`src/rtl/jtag_host.sv`:
```
`timescale 1ns/1ps
// JTAG host: TAP reset, 4-bit IR scan and 1..32-bit DR scan over a divided TCK.
// Define JTAG_HOST_TRST_EN to pulse trst_n low for 2 TCKs at the start of TAP reset.
module jtag_host #(
   parameter int CLK_DIV = 2
) (
   input  logic        clk,
   input  logic        reset,
   input  logic        cmd_valid,
   output logic        cmd_ready,
   input  logic [1:0]  cmd_op,
   input  logic [4:0]  cmd_len,
   input  logic [31:0] cmd_data,
   output logic [31:0] rsp_data,
   output logic        done,
   output logic        tck,
   output logic        tms,
   output logic        tdi,
   output logic        trst_n,
   input  logic        tdo
);

   localparam logic [7:0] DIV_LAST = 8'(CLK_DIV - 1);
`ifdef JTAG_HOST_TRST_EN
   localparam logic [5:0] RST_LAST  = 6'd7;
   localparam logic [5:0] TRST_BITS = 6'd2;
`else
   localparam logic [5:0] RST_LAST  = 6'd5;
`endif

   // Each non-idle state names where the TAP sits during that TCK.
   typedef enum logic [3:0] {
      IDLE, RST_SEQ, RTI, SEL_DR, SEL_IR,
      CAPTURE, SHIFT, EXIT1, UPDATE
   } state_e;

   state_e      state_q, state_d;
   logic        ir_q, ir_d;
   logic [4:0]  len_q, len_d;
   logic [31:0] data_q, data_d;
   logic [31:0] rsp_q, rsp_d;
   logic [5:0]  cnt_q, cnt_d;
   logic [7:0]  div_q, div_d;
   logic        tck_q, tck_d;
   logic        tms_q, tms_d;
   logic        tdi_q, tdi_d;
   logic        done_q, done_d;
   logic        rdy_q, rdy_d;
   logic        launch;
   logic [5:0]  shift_last;
`ifdef JTAG_HOST_TRST_EN
   logic        trst_q, trst_d;
`endif

   assign shift_last = ir_q ? 6'd3 : {1'b0, len_q};

   always_comb begin
      state_d = state_q;
      ir_d    = ir_q;
      len_d   = len_q;
      data_d  = data_q;
      rsp_d   = rsp_q;
      cnt_d   = cnt_q;
      div_d   = div_q;
      tck_d   = tck_q;
      tms_d   = tms_q;
      tdi_d   = tdi_q;
      done_d  = 1'b0;
      launch  = 1'b0;
`ifdef JTAG_HOST_TRST_EN
      trst_d  = trst_q;
`endif
      unique case (state_q)
         IDLE: begin
            if (cmd_valid && rdy_q) begin
               ir_d   = (cmd_op == 2'b01);
               len_d  = cmd_len;
               data_d = cmd_data;
               rsp_d  = '0;
               cnt_d  = '0;
               div_d  = '0;
               unique case (cmd_op)
                  2'b00: begin
                     state_d = RST_SEQ;
                     launch  = 1'b1;
                  end
                  2'b01, 2'b10: begin
                     state_d = RTI;
                     launch  = 1'b1;
                  end
                  default: done_d = 1'b1;
               endcase
            end
         end
         default: begin
            if (div_q != DIV_LAST) begin
               div_d = div_q + 8'd1;
            end else begin
               div_d = '0;
               tck_d = !tck_q;
               if (!tck_q) begin
                  // tdo is sampled on the edge that raises tck
                  if (state_q == SHIFT)
                     rsp_d[cnt_q[4:0]] = tdo;
               end else begin
                  unique case (state_q)
                     RST_SEQ: begin
                        if (cnt_q == RST_LAST) state_d = IDLE;
                        else cnt_d = cnt_q + 6'd1;
                     end
                     RTI:     state_d = SEL_DR;
                     SEL_DR:  state_d = ir_q ? SEL_IR : CAPTURE;
                     SEL_IR:  state_d = CAPTURE;
                     CAPTURE: begin
                        state_d = SHIFT;
                        cnt_d   = '0;
                     end
                     SHIFT: begin
                        if (cnt_q == shift_last) state_d = EXIT1;
                        else cnt_d = cnt_q + 6'd1;
                     end
                     EXIT1:   state_d = UPDATE;
                     default: state_d = IDLE;
                  endcase
                  if (state_d == IDLE) done_d = 1'b1;
                  else launch = 1'b1;
               end
            end
         end
      endcase

      // New tms/tdi only at the start of a tck-low phase
      if (launch) begin
         tdi_d = 1'b0;
         unique case (state_d)
            RST_SEQ: tms_d = (cnt_d != RST_LAST);
            RTI:     tms_d = 1'b1;
            SEL_DR:  tms_d = ir_q;
            SEL_IR:  tms_d = 1'b0;
            CAPTURE: tms_d = 1'b0;
            SHIFT: begin
               tms_d = (cnt_d == shift_last);
               tdi_d = data_q[cnt_d[4:0]];
            end
            EXIT1:   tms_d = 1'b1;
            default: tms_d = 1'b0;
         endcase
`ifdef JTAG_HOST_TRST_EN
         trst_d = (state_d != RST_SEQ) || (cnt_d >= TRST_BITS);
`endif
      end
      rdy_d = (state_d == IDLE);
   end

   always_ff @(posedge clk or posedge reset) begin
      if (reset) begin
         state_q <= IDLE;
         ir_q    <= 1'b0;
         len_q   <= '0;
         data_q  <= '0;
         rsp_q   <= '0;
         cnt_q   <= '0;
         div_q   <= '0;
         tck_q   <= 1'b0;
         tms_q   <= 1'b1;
         tdi_q   <= 1'b0;
         done_q  <= 1'b0;
         rdy_q   <= 1'b0;
      end else begin
         state_q <= state_d;
         ir_q    <= ir_d;
         len_q   <= len_d;
         data_q  <= data_d;
         rsp_q   <= rsp_d;
         cnt_q   <= cnt_d;
         div_q   <= div_d;
         tck_q   <= tck_d;
         tms_q   <= tms_d;
         tdi_q   <= tdi_d;
         done_q  <= done_d;
         rdy_q   <= rdy_d;
      end
   end

`ifdef JTAG_HOST_TRST_EN
   always_ff @(posedge clk or posedge reset) begin
      if (reset) trst_q <= 1'b1;
      else       trst_q <= trst_d;
   end
   assign trst_n = trst_q;
`else
   assign trst_n = 1'b1;
`endif

   assign cmd_ready = rdy_q;
   assign rsp_data  = rsp_q;
   assign done      = done_q;
   assign tck       = tck_q;
   assign tms       = tms_q;
   assign tdi       = tdi_q;

endmodule
```
`config.mk`:
```
export PLATFORM = asap7
export DESIGN_NAME = jtag_host
export DESIGN_NICKNAME = d
export VERILOG_FILES = /design/src/rtl/jtag_host.sv
export SDC_FILE = /design/constraint.sdc
export NUM_CORES = 1
export LEC_CHECK = 0
export BUFFER_PORTS_ARGS = -buffer_cell BUFx4_ASAP7_75t_R
export CORE_UTILIZATION = 45
export CORNER = BC
export CTS_CLUSTER_SIZE = 24
export DETAILED_ROUTE_END_ITERATION = 12
export GPL_ROUTABILITY_DRIVEN = 0
export PLACE_DENSITY = 0.78
export SETUP_SLACK_MARGIN = 10.0
export SKIP_CTS_REPAIR_TIMING = 1
export SYNTH_ARGS = -nofsm -noshare
export SYNTH_HDL_FRONTEND = slang
export SYNTH_SLANG_ARGS = --single-unit
```
`constraint.sdc`:
```
# times in ps, capacitances in fF
create_clock -name clk -period 270 [get_ports clk]
set_input_delay 27 -clock clk [delete_from_list [all_inputs] [get_ports clk]]
set_output_delay 27 -clock clk [all_outputs]
set_load 1 [all_outputs]
```
==> flow_summary.yaml, run 1 <==
run_status:
  status: "complete, but fails checks"
  violations: "setup timing"
yosys:
  synth_top_area_share_pct: 41.8
  ys_seq_area_share_pct: 41.8
  ys_types: 45
  ys_async_sr_fraction_pct: 100
  netlist_area_um2: 84.4
  ys_warn_count: 1
  synth.area.top_cells: "DFFASRHQNx1 (42%), AO21x1 (7.7%), OA21x2 (5.9%)"
  netlist_instances: 628
  synth_common_cells: "DFFASRHQNx1 (93), INVx1 (79), AO21x1 (74)"
  synth.most_common_cell: "DFFASRHQNx1"
  synth_top_area_cell: "DFFASRHQNx1"
  syn-mean-instance-area_um2: 0.134
  synth_ff_type: "DFFASRHQNx1"
  ys_seq_elements: 93
sta:
  setup_viol: 2
  setup_ws_ps: -32.4
  fmax_mhz: 3310
  rsz0062_at_grt: "true"
  fin_tns_setup_ps: -58.9
  hold_violations: 0
  worst_pin_slew_ps: 134
  timing.final.crit_share_pct: 112
  period_needed_ps: 302
  relSlewSlack_pct: 58.2
  timing.clock.skew_ps: 3.79
  slew_violations: 0
routing:
  wl_m2_um: 654
  drtPass1Iterations: 4
  drtIter0Drc: 203
  via_count: 6610
  drc: 0
  m3_length_um: 928
  post_drt_via_cell_ratio: 6.46
  ant_nets: 0
  routed_wl_um: 1800
  m4_length_um: 178
  avgRoutedWirePerCell_um: 1.76
final_layout:
  fin_nets: 962
  drive_gt1_share_pct: 43.9
  layoutNonFillerInstCount: 1024
  fillers: 960
  final_util_pct: 60.3
  design_area_um2: 111
  antenna_cells: 0
  syn2layout_area_growth_pct: 31.8
floorplanning:
  die_area_um2: 246
  rows: 50
  io_pins: 81
  die_h_um: 15.7
  die_w_um: 15.7
  initial_core_util_pct: 45.8
  core_region_area_um2: 184
grt:
  grt.overflow.total: 0
  grt_max_degree: 60
  grt_pass1_wl_um: 2820
  grt_usage_pct: 8.90
  grt_pass1_vias: 5881
setup_path:
  end_kind: "flip-flop"
  regToRegEndpoint: "tdi"
  arrival_ps: 349
  r2r_cells: 12
  cp_max_fo: 8
  crit_start: "cnt_q[2]"
  worstSetupPathType: "flip-flop to flip-flop"
  critPathRequiredTime_ps: 317
  crit_path_start_kind: "flip-flop"
  r2r_slack_ps: -32
  r2r_start: "cnt_q[2]"
power:
  swShare_pct: 29.5
  clkPwrFrac_pct: 42.0
  power_density_nw_per_um2: 7190
  seq_power_share_pct: 47.7
  power.net_switching_uw: 236
  irDropWorstVdd_mv: 3.17
  combPwrFrac_pct: 10.3
  p_int_uw: 563
  p_leak_nw: 80.2
worst_hold_path:
  hp-start: "cmd_data[22]"
  min_to: "data_q[22]"
  hp-class: "input pin to flip-flop"
  hold-path-cell-count: 3
clock_tree:
  insertion_delay_ps: 50
  htree_levels: 3
  cts_sinks: 93
  cts_made_buffers: 9
  cts_tree: "done"
  cts_root_buf: "BUFx4"
  path_clk_slew_ps: 22
  cts.path.max_buffers: 2
flow_run:
  maxCapViolCount: 0
placed_design:
  pre_cts_slack_ps: -27.7
  portBuffers: 79
  dpl.hpwl_um: 1370
  place_inst: 964
  placed_cell_area_um2: 106
[placed cells by master (no fill, tap or decap), types with 26 or more instances in the layout]
cell	n
NAND2x1	53
OR2x2	26
BUFx2	39
BUFx3	91
AO21x1	73
TIEHIx1	94
BUFx4	88
OA21x2	49
DFFASRHQNx1	93
INVx1	77
OAI21x1	38
[kinds of logic (layout without fill, tap and decap cells)]
kind of cell | count (synthesis) | after routing | share of synthesized area [%]
compound gates | 215 | 215 | 27.3
simple gates | 185 | 185 | 20.5
buf+inv | 126 | 329 | 8.78
flops | 93 | 93 | 41.8
xor+xnor | 8 | 8 | 1.54
other cells | 1 | 94 | 0.0518
[how the worst max path moves through the flow]
stage	slack [ps]	end	cells past startpoint
5_1_grt	-38	tdi	12
2_1_floorplan	-36	tdi	13
3_3_place_gp	-25	tdi	12
6_report	-32	tdi	12
3_5_place_dp	-28	tdi	12
4_1_cts	-32	tdi	12
[final cells by class]
| cell class | instances | area [µm²] | share of cell area, % |
|---|---|---|---|
| timing repair buffer | 226 | 21.3 | 19.2 |
| sequential | 93 | 35.3 | 31.7 |
| inverter | 86 | 3.98 | 3.58 |
| tap | 100 | 2.92 | 2.62 |
| clock buffer | 11 | 1.39 | 1.25 |
| multi-input combinational | 408 | 41.7 | 37.5 |
| clock inverter | 5 | 0.467 | 0.420 |
| timing repair inverter | 1 | 0.0437 | 0.0393 |
| tie | 94 | 4.11 | 3.70 |
[stage by stage]
step	total power, mW	hold slack (ps)
2_1_floorplan	0.431	31.5
3_3_place_gp	0.463	46.9
3_5_place_dp	0.463	46.8
4_1_cts	0.789	-7.65
5_1_grt	0.823	1.39
6_report	0.800	4.78
[sequential cells by signal (all words and copies together), names as in the netlist]
name       cells
cnt_q          6
div_q          8
tck            1
len_q          5
state_q        4
done           1
tms            1
data_q        32
cmd_ready      1
tdi            1
rsp_data      32
ir_q           1
[per-layer routing]
| metal | vias to the layer above | global-route usage (%) | share of wire [%] |
|---|---|---|---|
| M7 | - | 0 | 0 |
| M6 | 0 | 0 | 0 |
| M5 | 0 | 1.93 | 2.2 |
| M4 | 43 | 2.97 | 9.9 |
| M3 | 370 | 18.7 | 51 |
| M2 | 3586 | 19.7 | 36 |
| M1 | 2611 | - | - |
[worst max-delay path: stages, from the launching register on]
cell         delay, ps
DFFASRHQNx1         47
XNOR2x2             27
AO32x1              24
BUFx3               14
AOI22x1             10
OA31x2              26
OA211x2             25
NOR3x2              17
BUFx6f              18
OA211x2             25
OA33x2              29
AND4x1              12
OR3x2               23
[power groups by stage]
stage / clock [mW] / combinational [mW] / sequential [mW]
finish: 0.336 / 0.0824 / 0.382
CTS: 0.338 / 0.0698 / 0.382
global placement: 0 / 0.0692 / 0.394
global route: 0.354 / 0.0870 / 0.382
floorplan: 0 / 0.0363 / 0.395
detailed placement: 0 / 0.0697 / 0.394
No activity file was read; power rests on OpenSTA's default activity.
==> run 2, diff against run 1 <==
--- a/config.mk
+++ b/config.mk
@@ -11,6 +11,7 @@
 export CTS_CLUSTER_SIZE = 24
 export DETAILED_ROUTE_END_ITERATION = 12
 export GPL_ROUTABILITY_DRIVEN = 0
+export MAX_ROUTING_LAYER = M5
 export PLACE_DENSITY = 0.78
 export SETUP_SLACK_MARGIN = 10.0
 export SKIP_CTS_REPAIR_TIMING = 1
==> run 2 against run 1 <==
  * The run still ends with setup timing unresolved
  * Clock power is 7.1% lower
  * Wire length is 0.22% higher
  * Total power is 3.0% lower
  * Critical path type unchanged
  * Largest cell class unchanged
  * Largest power group unchanged
==> flow_summary.yaml, run 2 (same netlist as run 1, synthesis figures left out) <==
placed_design:
  place_inst: 964
  dpl.hpwl_um: 1380
  placed_cell_area_um2: 106
  portBuffers: 79
final_layout:
  drive_gt1_share_pct: 44.0
  mostFrequentLayoutCell: "BUFx3"
  multi_input_area_um2: 41.8
  regArea_um2: 35.3
  layout_common_cells: "BUFx3 (95), TIEHIx1 (94), DFFASRHQNx1 (93), BUFx4 (88), INVx1 (77)"
  design_area_um2: 111
  syn2layout_area_growth_pct: 31.5
  layoutNonFillerInstCount: 1023
  antenna_cells: 0
  fillers: 974
  fin_nets: 961
floorplanning:
  die_w_um: 15.7
  die_area_um2: 246
  core_region_area_um2: 184
  rows: 50
  io_pins: 81
  die_h_um: 15.7
  initial_core_util_pct: 45.8
grt:
  grt_usage_pct: 11.5
  m3_usage_pct: 18.7
  top_usage_layer: "M2"
  grt_max_degree: 60
  grt_pass1_wl_um: 2850
  grt.overflow.total: 0
  gr-usage-m4_pct: 2.41
  grtUsagem2_pct: 20.1
  grt_pass1_vias: 6032
sta:
  fin_tns_setup_ps: -73.6
  period_needed_ps: 301
  rsz0062_at_grt: "true"
  timing.clock.skew_ps: 3.66
  relSlewSlack_pct: 55.0
  setup_viol: 8
  hold_violations: 0
  slew_violations: 0
  fmax_mhz: 3320
  timing.final.crit_share_pct: 111
  whs_ps: 4.68
  setup_ws_ps: -31.0
  worst_pin_slew_ps: 144
power:
  p_leak_nw: 80.0
  irDropWorstVdd_mv: 3.76
  p_total_uw: 776
  power_density_nw_per_um2: 6990
run_status:
  violations: "setup timing"
  status: "complete, but fails checks"
routing:
  drc: 0
  wl_m2_um: 668
  routed_wl_um: 1810
  drtIter0Drc: 197
  m4_length_um: 166
  drtPass1Iterations: 4
  ant_nets: 0
  m3_length_um: 934
  post_drt_via_cell_ratio: 6.48
  via_count: 6626
  avgRoutedWirePerCell_um: 1.77
setup_path:
  cp_max_fo: 8
  arrival_ps: 347
  end_kind: "flip-flop"
  crit_path_start_kind: "flip-flop"
  worstSetupPathType: "flip-flop to flip-flop"
  critPathRequiredTime_ps: 316
worst_hold_path:
  hp-class: "input pin to flip-flop"
clock_tree:
  cts_sinks: 93
  cts_tree: "done"
  cts.path.max_buffers: 2
  cts_made_buffers: 9
  cts_root_buf: "BUFx4"
  path_clk_slew_ps: 23
  insertion_delay_ps: 50
  htree_levels: 3
flow_run:
  maxCapViolCount: 0
## run 2: cell count changes in the layout (fill, tap and decap cells not counted), moves of 2 or more
cell	change
BUFx8	+2
INVx4	+2
BUFx12	-2
BUFx3	+4
INVx5	-2
BUFx6f	-5
## run 2: power by group
| group | switching [mW] | leakage (nW) | internal (mW) |
|---|---|---|---|
| Combinational | 0.0384 | 67.8 | 0.0440 |
| Clock | 0.184 | 1.31 | 0.128 |
| Sequential | 0.00526 | 10.8 | 0.376 |
## run 2: final timing paths
path	from	endpoint	slack, ps	depth (start not counted)
worst max-delay path	len_q[4]	tdi	-31	11
worst min-delay path	cmd_data[22]	data_q[22]	5	3
worst max register to register	len_q[4]	tdi	-31	11
worst min register to register	rsp_data[20]	rsp_data[20]	47	2
max in group asynchronous	reset	data_q[4]	188	3
min in group asynchronous	reset	data_q[23]	10	2
## run 2: area by class of cell
type | instances | share of cell area, %
Clock buffer | 12 | 1.21
Clock inverter | 4 | 0.328
Inverter | 86 | 3.57
Multi-Input combinational cell | 408 | 37.6
Sequential cell | 93 | 31.8
Tap cell | 100 | 2.63
Tie cell | 94 | 3.70
Timing Repair Buffer | 226 | 19.2
## run 2: metal layers
| layer | share of wire [%] | vias to the layer above |
|---|---|---|
| M1 | - | 2609 |
| M2 | 37 | 3603 |
| M3 | 52 | 371 |
| M4 | 9.2 | 43 |
| M5 | 2.0 | 0 |
| M6 | 0 | 0 |
| M7 | 0 | - |
## run 2: stage by stage
step	setup WS, ps	utilization (%)
after floorplan	-35.7	-
after global placement	-25.3	57.4
after detailed placement	-29.6	57.4
after CTS	-34.2	58.3
after global routing	-36.7	60.2
final	-31.0	60.2
## run 2: worst max-delay path, cell delays in order, from the launching register on
cell         delay, ps
DFFASRHQNx1         53
OR4x1               32
OAI21x1              8
AO32x1              23
AND4x2              33
OA211x2             27
NOR3x2              13
BUFx6f              17
OA211x2             25
OA33x2              29
AND4x1              12
OR3x2               23
